`config.mk`:
```
export PLATFORM = asap7
export DESIGN_NAME = m_cp0
export DESIGN_NICKNAME = d
export VERILOG_FILES = /design/src/rtl/m_cp0.sv
export SDC_FILE = /design/constraint.sdc
export NUM_CORES = 1
export LEC_CHECK = 0
export BUFFER_PORTS_ARGS = -buffer_cell BUFx2_ASAP7_75t_R
export CAP_MARGIN = 20
export CORE_MARGIN = 1
export CORE_UTILIZATION = 50
export CORNER = BC
export CTS_CLUSTER_DIAMETER = 20
export CTS_CLUSTER_SIZE = 30
export DETAILED_ROUTE_END_ITERATION = 8
export PLACE_DENSITY = 0.87
export SLEW_MARGIN = 20
export SYNTH_ARGS = -nofsm -noshare
export SYNTH_HDL_FRONTEND = slang
export SYNTH_SLANG_ARGS = --single-unit
```
`constraint.sdc`:
```
# times in ps, capacitances in fF
create_clock -name clk -period 235 [get_ports clk]
set_input_delay 11.75 -clock clk [delete_from_list [all_inputs] [get_ports clk]]
set_output_delay 11.75 -clock clk [all_outputs]
set_load 5 [all_outputs]
```
`src/rtl/m_cp0.sv`:
```
// Coprocessor-0 for the M stage: SR, Cause, EPC, PRId, mfc0/mtc0/eret handling
// and the single exception/interrupt request that flushes M/W and redirects fetch.
module m_cp0 #(
  parameter logic [31:0] PRID_VALUE = 32'h2021_0707
) (
  input  logic        clk,
  input  logic        reset,
  input  logic        we,
  input  logic [4:0]  addr,
  input  logic [31:0] din,
  input  logic [31:0] pc_in,
  input  logic        bd_in,
  input  logic [4:0]  exc_code_in,
  input  logic        eret,
  input  logic [5:0]  hw_int,
  output logic        req,
  output logic [31:0] dout,
  output logic [31:0] epc_out
);

  localparam logic [4:0] ADDR_SR    = 5'd12;
  localparam logic [4:0] ADDR_CAUSE = 5'd13;
  localparam logic [4:0] ADDR_EPC   = 5'd14;
  localparam logic [4:0] ADDR_PRID  = 5'd15;

  logic [5:0]  im;
  logic        exl;
  logic        ie;
  logic        bd;
  logic [5:0]  ip;
  logic [4:0]  exc_code;
  logic [31:0] epc;

  logic        int_req;
  logic        exc_req;
  logic [31:0] epc_base;
  logic [31:0] epc_next;
  logic [31:0] sr_val;
  logic [31:0] cause_val;

  // Request decode uses registered SR with live interrupt lines and ExcCode.
  always_comb begin
    int_req  = (|(hw_int & im)) & ie & ~exl;
    exc_req  = (exc_code_in != 5'd0) & ~exl;
    req      = int_req | exc_req;
    epc_base = bd_in ? (pc_in - 32'd4) : pc_in;
    epc_next = {epc_base[31:2], 2'b00};
  end

  // CP0 state update; exception entry wins over mtc0, eret lands after any SR write.
  always_ff @(posedge clk) begin
    if (reset) begin
      im       <= 6'd0;
      exl      <= 1'b0;
      ie       <= 1'b0;
      bd       <= 1'b0;
      ip       <= 6'd0;
      exc_code <= 5'd0;
      epc      <= 32'd0;
    end else begin
      ip <= hw_int;
      if (req) begin
        exl      <= 1'b1;
        exc_code <= int_req ? 5'd0 : exc_code_in;
        bd       <= bd_in;
        epc      <= epc_next;
      end else begin
        if (we) begin
          case (addr)
            ADDR_SR: begin
              im  <= din[15:10];
              exl <= din[1];
              ie  <= din[0];
            end
            ADDR_EPC: epc <= din;
            default: ;
          endcase
        end
        if (eret) begin
          exl <= 1'b0;
        end
      end
    end
  end

  // mfc0 read mux plus the EPC bypass that lets mtc0 EPC feed a following eret.
  always_comb begin
    sr_val    = {16'd0, im, 8'd0, exl, ie};
    cause_val = {bd, 15'd0, ip, 3'd0, exc_code, 2'b00};
    dout      = 32'd0;
    case (addr)
      ADDR_SR:    dout = sr_val;
      ADDR_CAUSE: dout = cause_val;
      ADDR_EPC:   dout = epc;
      ADDR_PRID:  dout = PRID_VALUE;
      default:    dout = 32'd0;
    endcase
    if (we && (addr == ADDR_EPC) && !req) begin
      epc_out = din;
    end else begin
      epc_out = epc;
    end
  end

endmodule
```
After elaboration in Yosys (flattened, before gate mapping)
Index checks and enable logic that the tools add are counted.
{"block": "op_classes", "addsub": 1, "eq_ne": 4, "n_mux": 11, "bitwise": 7, "reduce_logical": 14}
{"operator": "$mux 32", "n": 5}
{"operator": "$pmux 32 s4", "n": 1}
{"operator": "$sub 32x3->32 const B", "n": 1}
{"operator": "$eq 5x4->1 const B", "n": 4}
{"operator": "$and 6x6->6", "n": 1}
{"operator": "$reduce_and 2->1", "n": 3}
{"operator": "$reduce_bool 3->1", "n": 2}
{"operator": "$reduce_or 6->1", "n": 1}
{"operator": "$mux 5", "n": 1}
{"operator": "$reduce_bool 5->1", "n": 1}
{"operator": "$mux 1", "n": 4}
{"operator": "$reduce_bool 2->1", "n": 2}
{"operator": "$and 1x1->1", "n": 3}
{"operator": "$reduce_and 3->1", "n": 1}
{"operator": "$logic_and 1x1->1", "n": 2}
{"operator": "$not 1->1", "n": 2}
{"operator": "$reduce_or 2->1", "n": 1}
{"operator": "$logic_not 1->1", "n": 1}
{"operator": "$or 1x1->1", "n": 1}
{"block": "word_totals", "register_bits": 52, "input_bits": 85, "out_inout_bits": 65, "elab_cells": 45}

Depth between registers and ports, before layout
Gate-level depths: netlist of the first run.
{"block": "depth", "depth_word": 8, "mapped_depth": 7, "ltp_nobuf": 6}

Worst setup path after synthesis of the first run
Ideal clock, no wire load.
{"block": "synth_timing", "path_kind": "reg2out", "from": "register ie", "to": "output port epc_out[23]", "t_arrival_ps": 178.4, "t_required_ps": 223.2, "path_slack_ps": 44.9, "path_stages_with_launch": 8, "path_buffers": 2, "cell_sequence": "DFFHQNx1 -> INVx1 -> NAND2x1 -> AO31x2 -> BUFx2 -> BUFx2 -> AND4x1 -> AO21x1"}
{"block": "synth_via", "elab_chain_len": 6}
{"item": "from (decl)", "line_no": "28", "rtl": "logic ie;"}
{"item": "from (signal assigned)", "line_no": "73", "rtl": "ie <= din[0];"}
{"item": "$and 1x1->1 (2 in series)", "line_no": "43", "rtl": "int_req = (|(hw_int & im)) & ie & ~exl;"}
{"item": "$or 1x1->1", "line_no": "45", "rtl": "req = int_req | exc_req;"}
{"item": "$logic_not 1->1", "line_no": "98", "rtl": "if (we && (addr == ADDR_EPC) && !req) begin"}
{"item": "$logic_and 1x1->1", "line_no": "98"}
{"item": "$mux 32", "line_no": "98"}
{"item": "to (decl)", "line_no": "18", "rtl": "output logic [31:0] epc_out"}
Every way passes these cells.

Worst setup path in the final report of the first run
{"block": "layout_timing", "from": "register im[4]", "to": "output port epc_out[9]"}
{"block": "layout_via", "elab_chain_len": 8}
{"item": "from (decl)", "line_no": "26", "rtl": "logic [5:0] im;"}
{"item": "from (signal assigned)", "line_no": "71", "rtl": "im <= din[15:10];"}
{"item": "$and 6x6->6", "line_no": "43"}
{"item": "$reduce_or 6->1", "line_no": "43"}
{"item": "$and 1x1->1 (2 in series)", "line_no": "43"}
{"item": "$or 1x1->1", "line_no": "45"}
{"item": "$logic_not 1->1", "line_no": "98"}
{"item": "$logic_and 1x1->1", "line_no": "98"}
{"item": "$mux 32", "line_no": "98"}
Every way passes these cells.

==> flow_metrics.py, run 1 <==
metrics = {
    "routing": {
        "postRouteAntennaNets": 0,
        "drtPass1Iterations": 4,
        "detail_route.iter0.violations": 138,
        "drt_wl_total_um": 1740,
        "drc": 0,
        "vias": 6228,
        "vias_per_cell": 7.54,
        "routedLengthm2_um": 577,
        "wl_m3_um": 856,
        "wl_m4_um": 219,
        "wire_per_inst_um": 2.11,
    },
    "clock_network": {
        "htreeDepth": 2,
        "clock_path_buffers": 2,
        "clkSlewWorstSetupHoldPaths_ps": 23,
        "insertion_delay_ps": 44,
        "cts_tree": "built",
        "numCtsBuffers": 5,
        "cts-root-buf": "BUFx4",
        "clkSinkCount": 52,
    },
    "grt": {
        "grt_pass1_wl_um": 2740,
        "grt_overflow": 0,
        "grtUsageTotal_pct": 11.7,
        "first_global_vias": 5852,
        "grt_max_degree": 48,
    },
    "critical_path": {
        "path_max_fanout": 12,
        "worstSetupStartpoint": "im[4]",
        "critPathCaptureType": "output port",
        "cp.required_ps": 223,
        "r2r_start": "im[4]",
        "critPathKind": "reg -> out",
        "cp.arrival_ps": 233,
        "critPathLaunchType": "flip-flop",
    },
    "die": {
        "core.rowCount": 41,
        "die_h_um": 13.3,
        "ioPinCount": 150,
        "die_x_um": 13.3,
        "dieArea_sq_um": 176,
        "coreArea_sq_um": 124,
        "start_util_pct": 51.2,
    },
    "power": {
        "pwr-share-seq_pct": 40.1,
        "combPwrFrac_pct": 35.9,
        "power.switching_w": 0.000310,
        "power_density_mw_per_mm2": 11600,
        "intPower_w": 0.000651,
        "ir_drop_uv": 6210,
        "p_leak_nw": 53.3,
        "p_sw_share_pct": 32.3,
        "p_total_w": 0.000962,
        "pwr-share-clk_pct": 24.1,
    },
    "timing": {
        "finalWorstSetupSlack_ps": -10.1,
        "rsz0062_at_grt": "true",
        "hold_ws_ps": 1.08,
        "finalCritPeriodShare_pct": 104,
        "max_freq_mhz": 4080,
        "setup_viol": 31,
        "hold_viol_final": 0,
        "min_period_ps": 245,
        "worst_slew_pin_slew_ps": 93.6,
        "setup_tns_ps": -263,
        "skew_ps": 2.07,
        "slew_headroom_pct": 70.7,
        "drv_slew": 0,
    },
    "synth": {
        "synthSimpleGateAreaFrac_pct": 31.6,
        "synth_comb_area_leader": "simple AND/OR/NAND/NOR gates",
        "synth-adder-area-share_pct": 0,
        "ys.flop_type": "DFFHQNx1",
        "yosysWarnings": 1,
        "syn_area_sq_um": 63.3,
        "synth-async-reset-ratio_pct": 0,
        "syn-instance-count": 534,
        "synth-xor-area-share_pct": 6.33,
        "synth-compound-area-share_pct": 28.2,
        "synth.avg_cell_area_sq_um": 0.119,
        "synth_cell_types": 37,
        "ys_seq_area_share_pct": 24.0,
        "syn_nets": 619,
        "synth-seq-cells": 52,
    },
    "cells_and_area": {
        "final_common_cell": "BUFx2",
        "final_cell_mix": "BUFx2 (192), INVx1 (57), AND4x1 (52), DFFHQNx1 (52), AO21x1 (50)",
        "final_nets": 828,
        "layout-area-overhead-vs-synth_pct": 30.9,
        "postLayoutCellArea_sq_um": 82.8,
        "drive_gt1_share_pct": 49.6,
        "num_antenna_cells": 0,
    },
    "placed_design": {
        "hpwl_um": 1250,
        "place.gp.congestion": 0.566,
        "numPortBuffers": 147,
        "placed_area_sq_um": 74.8,
    },
    "flow_run": {
        "cap_viol_max_count": 0,
    },
    "min_path": {
        "hp-class": "in -> reg",
        "min_from": "din[9]",
    },
    "status": {
        "status": "complete, but fails checks",
        "violations": "setup timing",
    },
}
## power groups by stage
| stage | logic, W | clock network, W | registers, W |
|---|---|---|---|
| after floorplan | 0.000214 | 0 | 0.000393 |
| after global placement | 0.000299 | 0 | 0.000397 |
| after CTS | 0.000336 | 0.000231 | 0.000385 |
| after global routing | 0.000357 | 0.000240 | 0.000387 |
| after detailed placement | 0.000303 | 0 | 0.000397 |
| final | 0.000345 | 0.000231 | 0.000385 |
## path summary, 6_finish.rpt
check / end / slack [ps] / cells past startpoint
setup / recovery: epc_out[9] / -10 / 7
hold / removal: epc[9] / 1 / 3
setup reg to reg: epc[22] / 48 / 8
hold reg to reg: im[5] / 53 / 2
## logic make-up after synthesis
family / after synthesis
AND/OR/NAND/NOR: 210
AO/OA/AOI/OAI: 142
XOR/XNOR: 25
buffers and inverters: 105
flip-flops: 52
## state kept, by name, summed over array words and instances (netlist names)
signal	flops
epc	32
im	6
ip	6
exc_code	5
bd	1
exl	1
ie	1
## cell type report
| type | instances | area (sq um) |
|---|---|---|
| multi-input cells | 377 | 42.2 |
| fillers | 551 | 40.9 |
| repair buffers | 249 | 19.5 |
| flip-flops and latches | 52 | 15.2 |
| inverters | 58 | 2.55 |
| well taps | 82 | 2.39 |
| clock buffers | 8 | 1.09 |
## stage by stage
step                      worst slack [ps]  std cells  utilization [%]
after floorplan                       44.9        534                -
after global placement                23.6        735             60.5
after detailed placement              23.6        735             60.5
after CTS                            -9.22        817             66.3
after global routing                 -15.2        826             66.9
final                                -10.1        826             66.9
## repair_timing
item	4_1_cts	5_1_grt
gates cloned	1	0
pin swaps	0	2
setup buffers	8	8
hold buffers	65	1
setup endpoints to repair	33	33
resized for setup	31	4
hold endpoints to repair	47	1
## per-layer routing
metal	vias to the layer above	global-route usage [%]	share of wire, %
M3	552	24.4	49
M5	0	3.80	4.9
M7	-	0	0
M4	101	3.51	13
M1	2347	-	-
M2	3228	25.3	33
M6	0	0	0
## synth_stat cells, types with 2 or more instances
master / number / area, sq um
AND2x2: 13 / 1.14
NAND2x1: 28 / 2.45
OR4x1: 20 / 2.04
OAI21x1: 3 / 0.350
BUFx3: 6 / 0.525
AND5x1: 2 / 0.233
AO221x1: 2 / 0.292
AOI22x1: 4 / 0.583
XNOR2x2: 5 / 0.802
OR3x1: 14 / 1.22
AND4x1: 52 / 5.31
OR2x2: 24 / 2.10
XOR2x2: 20 / 3.21
INVx1: 58 / 2.54
NOR2x1: 38 / 3.32
OA21x2: 12 / 1.22
OAI22x1: 10 / 1.46
AO21x1: 50 / 4.37
BUFx2: 40 / 2.92
AND3x1: 3 / 0.262
DFFHQNx1: 52 / 15.2
AOI211x1: 22 / 3.85
OA22x2: 5 / 0.729
OR5x1: 11 / 1.28
OA211x2: 18 / 2.10
AOI21x1: 2 / 0.233
OR4x2: 2 / 0.233
AOI221x1: 7 / 1.43
AO22x1: 3 / 0.394
## worst max-delay path: stages, from the launching register on
cell	delay, ps
DFFHQNx1	42
INVx1	11
AO22x2	21
OA31x2	19
OR4x1	32
BUFx3	22
AO21x1	19
BUFx2	20
Note: power is estimated with default switching activity, not from simulation.
==> run 2: changes to the inputs <==
--- a/config.mk
+++ b/config.mk
@@ -5,7 +5,6 @@
 export SDC_FILE = /design/constraint.sdc
 export NUM_CORES = 1
 export LEC_CHECK = 0
-export BUFFER_PORTS_ARGS = -buffer_cell BUFx2_ASAP7_75t_R
 export CAP_MARGIN = 20
 export CORE_MARGIN = 1
 export CORE_UTILIZATION = 50
@@ -13,7 +12,8 @@
 export CTS_CLUSTER_DIAMETER = 20
 export CTS_CLUSTER_SIZE = 30
 export DETAILED_ROUTE_END_ITERATION = 8
-export PLACE_DENSITY = 0.87
+export DONT_BUFFER_PORTS = 1
+export PLACE_DENSITY = 0.77
 export SLEW_MARGIN = 20
 export SYNTH_ARGS = -nofsm -noshare
 export SYNTH_HDL_FRONTEND = slang
==> run 2 against run 1 <==
The flow still finishes with violations (setup timing). Non-clock buffer count down 77. Sequential share of layout area up 1.4 points. Global-route usage down 0.13 points. Design area down 7.2%. Cell count down 9.4%. First-iteration DRC count down 8.7%. Register-to-register slack worse by 21 ps.
==> flow_metrics.py, run 2 (same netlist as run 1, synthesis figures left out) <==
metrics = {
    "flow_run": {
        "cap_viol_max_count": 0,
    },
    "critical_path": {
        "critPathLaunchType": "flip-flop",
        "regToRegSetupSlack_ps": 28,
        "cp.arrival_ps": 227,
        "worstSetupStartpoint": "exl",
        "path_max_fanout": 16,
        "critPathKind": "reg -> out",
        "critical-path-top-delay-family": "flip-flops",
        "r2r_start": "exl",
        "critPathCaptureType": "output port",
        "cp.required_ps": 223,
        "r2r-end": "epc[23]",
        "max_stage_delay_ps": 55,
        "crit_slowest_cell": "DFFHQNx2",
        "r2r_cells": 7,
        "critPathBufInv": 1,
        "crit_chain": "AND2x2 > OA31x2 > OR4x1 > BUFx6f > AO21x2",
    },
    "clock_network": {
        "clock_path_buffers": 2,
        "insertion_delay_ps": 44,
        "clkSinkCount": 52,
        "clkSlewWorstSetupHoldPaths_ps": 20,
        "cts-root-buf": "BUFx4",
        "cts_tree": "built",
        "htreeDepth": 2,
        "numCtsBuffers": 5,
    },
    "die": {
        "start_util_pct": 51.2,
        "core.rowCount": 41,
        "die_h_um": 13.3,
        "dieArea_sq_um": 176,
        "ioPinCount": 150,
        "coreArea_sq_um": 124,
        "die_x_um": 13.3,
    },
    "power": {
        "power_density_mw_per_mm2": 11400,
        "intPower_w": 0.000598,
        "combPwrFrac_pct": 34.0,
        "power.switching_w": 0.000280,
        "pwr-share-clk_pct": 22.0,
        "ir_drop_uv": 6210,
        "p_sw_share_pct": 31.9,
        "p_leak_nw": 48.8,
        "pwr-share-seq_pct": 44.0,
    },
    "cells_and_area": {
        "top_register": "epc",
        "drive_gt1_share_pct": 48.0,
        "fin_cells": 748,
        "fillers": 597,
        "final_nets": 751,
        "layout-area-overhead-vs-synth_pct": 21.4,
        "num_antenna_cells": 0,
        "largest_reg_flops": 32,
        "final_cell_mix": "BUFx2 (143), INVx1 (57), AND4x1 (52)",
        "final_common_cell": "BUFx2",
        "fin_util_pct": 62.1,
        "largest_registers": "epc (32), im (6), ip (6)",
    },
    "min_path": {
        "hp-class": "in -> reg",
        "min_from": "eret",
        "min_to": "exl",
        "hold-path-cell-count": 3,
    },
    "grt": {
        "grt_max_degree": 40,
        "grt_pass1_wl_um": 2680,
        "grt_overflow": 0,
        "first_global_vias": 5420,
        "grtUsageTotal_pct": 11.6,
    },
    "routing": {
        "drc": 0,
        "detail_route.iter0.violations": 126,
        "postRouteAntennaNets": 0,
        "vias_per_cell": 7.83,
        "vias": 5855,
        "wire_per_inst_um": 2.33,
        "drtPass1Iterations": 4,
        "drt_wl_total_um": 1740,
    },
    "placed_design": {
        "hpwl_um": 1200,
        "place.gp.congestion": 0.575,
        "numPortBuffers": 0,
        "dp_cells": 589,
    },
    "timing": {
        "worst_slew_pin_slew_ps": 129,
        "drv_slew": 0,
        "max_freq_mhz": 4190,
        "skew_ps": 2.61,
        "setup_viol": 31,
        "min_period_ps": 239,
        "hold_viol_final": 0,
        "slew_headroom_pct": 59.5,
        "finalWorstSetupSlack_ps": -3.53,
        "rsz0062_at_grt": "true",
        "finalCritPeriodShare_pct": 102,
    },
    "status": {
        "violations": "setup timing",
        "status": "complete, but fails checks",
    },
}
[run 2: through the flow]
stage / hold slack [ps] / instance area [sq um] / setup TNS, ps / worst slack [ps] / power [W]
after floorplan: 14.7 / 63.3 / 0 / 44.9 / 0.000607
after detailed placement: 14.6 / 64.2 / 0 / 23.9 / 0.000619
after global routing: 0.371 / 76.9 / -222 / -8.38 / 0.000898
after global placement: 13.8 / 64.2 / 0 / 25.5 / 0.000617
final: 1.37 / 76.9 / -62.1 / -3.53 / 0.000878
after CTS: -12.4 / 75.4 / -8.28 / -1.30 / 0.000865
[run 2: power groups by stage]
stage / logic [W] / clock network, W / registers [W]
finish: 0.000298 / 0.000194 / 0.000386
detailed placement: 0.000221 / 0 / 0.000398
CTS: 0.000287 / 0.000193 / 0.000385
global route: 0.000309 / 0.000202 / 0.000387
floorplan: 0.000214 / 0 / 0.000393
global placement: 0.000219 / 0 / 0.000398
[run 2: worst min-delay path, delay by kind of cell]
family,cells,cell delay (ps)
AO/OA/AOI/OAI,2,41
buffers and inverters,1,3
[run 2: repair_timing]
item                                    4_1_cts  5_1_grt
resized for setup                            39        2
endpoints found under the setup margin       33       33
setup buffers                                 9        1
hold buffers                                123       19
cloned                                        0        0
pin swaps                                     5        8
hold endpoints to repair                     52       16
[run 2: layer usage]
metal | routed length [um] | GRT usage [%]
M7 | 0 | 0
M6 | 0 | 0
M5 | 117 | 5.15
M4 | 244 | 3.91
M3 | 824 | 22.7
M2 | 554 | 25.0
[run 2: worst max-delay path by stage]
stage,endpoint,slack (ps),depth (start not counted)
detailed placement,bd,24,6
CTS,epc_out[0],-1,6
global route,epc_out[0],-8,6
floorplan,epc_out[23],45,7
finish,epc_out[29],-4,5
global placement,bd,25,6
[run 2: area by class of cell]
class	count	area (sq um)	area share, %
clock buffers	7	0.816	1.06
inverters	58	2.55	3.32
multi-input cells	377	42.6	55.4
flip-flops and latches	52	15.2	19.7
well taps	82	2.39	3.11
repair buffers	172	13.4	17.4
==> run 3: changes to the inputs <==
--- a/config.mk
+++ b/config.mk
@@ -13,6 +13,7 @@
 export CTS_CLUSTER_SIZE = 30
 export DETAILED_ROUTE_END_ITERATION = 8
 export DONT_BUFFER_PORTS = 1
+export GPL_ROUTABILITY_DRIVEN = 0
 export PLACE_DENSITY = 0.77
 export SLEW_MARGIN = 20
 export SYNTH_ARGS = -nofsm -noshare
==> constraint.sdc (replaced) <==
# times in ps, capacitances in fF
create_clock -name clk -period 250 [get_ports clk]
set_input_delay 12.5 -clock clk [delete_from_list [all_inputs] [get_ports clk]]
set_output_delay 12.5 -clock clk [all_outputs]
set_load 5 [all_outputs]
==> run 3 against run 2 <==
The flow now finishes without violations. Die area unchanged. Register-to-register slack about the same. Via count decreased by 1.6%. Global-route usage decreased by 0.33 points.
==> flow_metrics.py, run 3 (same netlist as run 1, synthesis figures left out) <==
metrics = {
    "min_path": {
        "min_from": "din[4]",
        "min_to": "epc[4]",
        "hold-path-cell-count": 3,
        "hp-class": "in -> reg",
    },
    "critical_path": {
        "r2r_start": "exl",
        "r2r_cells": 7,
        "crit_chain": "AND2x2 > OA31x2 > OR4x1 > BUFx3 > AO21x1",
        "critPathCaptureType": "output port",
        "critical-path-top-delay-family": "flip-flops",
        "critPathLaunchType": "flip-flop",
        "critPathKind": "reg -> out",
        "cp.arrival_ps": 237,
        "regToRegSetupSlack_ps": 29,
        "path_max_fanout": 16,
        "cp.required_ps": 238,
        "crit_slowest_cell": "DFFHQNx2",
        "max_stage_delay_ps": 58,
        "r2r-end": "epc[21]",
        "critPathBufInv": 1,
    },
    "clock_network": {
        "cts-root-buf": "BUFx4",
        "cts_tree": "built",
        "clkSinkCount": 52,
        "numCtsBuffers": 5,
        "insertion_delay_ps": 44,
        "htreeDepth": 2,
        "clkSlewWorstSetupHoldPaths_ps": 22,
        "clock_path_buffers": 2,
    },
    "grt": {
        "grt_max_degree": 67,
        "grt_overflow": 0,
        "grtUsageTotal_pct": 11.2,
        "grt_pass1_wl_um": 2590,
        "first_global_vias": 5264,
    },
    "timing": {
        "skew_ps": 2.73,
        "hold_viol_final": 0,
        "min_period_ps": 250,
        "drv_slew": 0,
        "rsz0062_at_grt": "true",
        "setup_viol": 0,
        "worst_slew_pin_slew_ps": 119,
        "max_freq_mhz": 4000,
        "slew_headroom_pct": 62.7,
        "setup_tns_ps": 0,
        "finalCritPeriodShare_pct": 99.9,
    },
    "placed_design": {
        "dp_cells": 585,
        "hpwl_um": 1180,
        "numPortBuffers": 0,
    },
    "cells_and_area": {
        "area.sequential_sq_um": 15.2,
        "fillers": 605,
        "final_common_cell": "BUFx2",
        "multi_input_area_sq_um": 42.5,
        "fin_util_pct": 61.5,
        "largest_reg_flops": 32,
        "largest_registers": "epc (32), im (6), ip (6)",
        "drive_gt1_share_pct": 46.8,
        "final_cell_mix": "BUFx2 (142), INVx1 (58), AND4x1 (52)",
        "num_antenna_cells": 0,
        "layout-area-overhead-vs-synth_pct": 20.2,
        "final_nets": 744,
        "top_register": "epc",
        "fin_cells": 742,
    },
    "routing": {
        "drtPass1Iterations": 4,
        "drc": 0,
        "postRouteAntennaNets": 0,
        "detail_route.iter0.violations": 204,
        "vias": 5760,
        "vias_per_cell": 7.76,
        "wire_per_inst_um": 2.30,
        "drt_wl_total_um": 1710,
    },
    "power": {
        "p_leak_nw": 47.5,
        "power_density_mw_per_mm2": 10900,
        "ir_drop_uv": 5940,
    },
    "die": {
        "start_util_pct": 51.2,
        "die_x_um": 13.3,
        "dieArea_sq_um": 176,
        "ioPinCount": 150,
        "coreArea_sq_um": 124,
        "core.rowCount": 41,
        "die_h_um": 13.3,
    },
    "status": {
        "status": "finished, final reports clean",
    },
    "flow_run": {
        "cap_viol_max_count": 0,
    },
}
==> run 3: what timing repair did <==
| item | in CTS | in global routing |
|---|---|---|
| resized for setup | 2 | 30 |
| endpoints found under the hold margin | 52 | 19 |
| hold buffers | 119 | 22 |
| endpoints found under the setup margin | 32 | 32 |
| setup buffers | 0 | 8 |
| pin swaps | 0 | 3 |
==> run 3: worst max path at each step <==
stage,start,to,slack [ps],cells past startpoint
6_report,exl,epc_out[30],0.2,5
5_1_grt,exl,epc_out[30],-5,5
4_1_cts,exl,epc_out[22],2,5
3_5_place_dp,exl,bd,34,6
3_3_place_gp,exl,bd,35,6
2_1_floorplan,ie,epc_out[23],59,7
==> run 3: layout make-up <==
class	count	share of cell area, %
tap	82	3.14
multi-input combinational	377	55.9
inverter	58	3.33
timing repair buffer	165	16.5
clock buffer	7	1.07
clock inverter	1	0.0958
sequential	52	19.9
==> run 3: metrics by stage <==
stage | setup WS (ps) | power (W) | cell area (sq um) | hold WS [ps]
2_1_floorplan | 59.1 | 0.000571 | 63.3 | 15.5
3_3_place_gp | 34.8 | 0.000579 | 63.7 | 15.2
3_5_place_dp | 34.3 | 0.000581 | 63.7 | 14.6
4_1_cts | 2.06 | 0.000811 | 73.4 | -12.5
5_1_grt | -4.59 | 0.000848 | 76.1 | -0.368
6_report | 0.248 | 0.000830 | 76.1 | 0.851
==> run 3: worst reg2reg max path, stage delays in order, from the launching register on <==
cell      delay, ps
DFFHQNx2         58
NAND2x1          14
AO31x2           25
AND2x4           24
INVx1            27
BUFx3            35
AOI211x1         15
BUFx2            17
==> run 3: power breakdown <==
part	switching, W	internal [W]
clock	0.000108	0.0000827
combinational	0.000138	0.000139
sequential	0.0000228	0.000340
total	0.000268	0.000562
==> run 3: metal layers <==
metal	vias up	wire length [um]	track usage [%]
M1	2179	-	-
M2	2949	558	24.8
M3	524	811	22.2
M4	108	237	3.60
M5	0	100	4.45
M6	0	0	0
M7	-	0	0
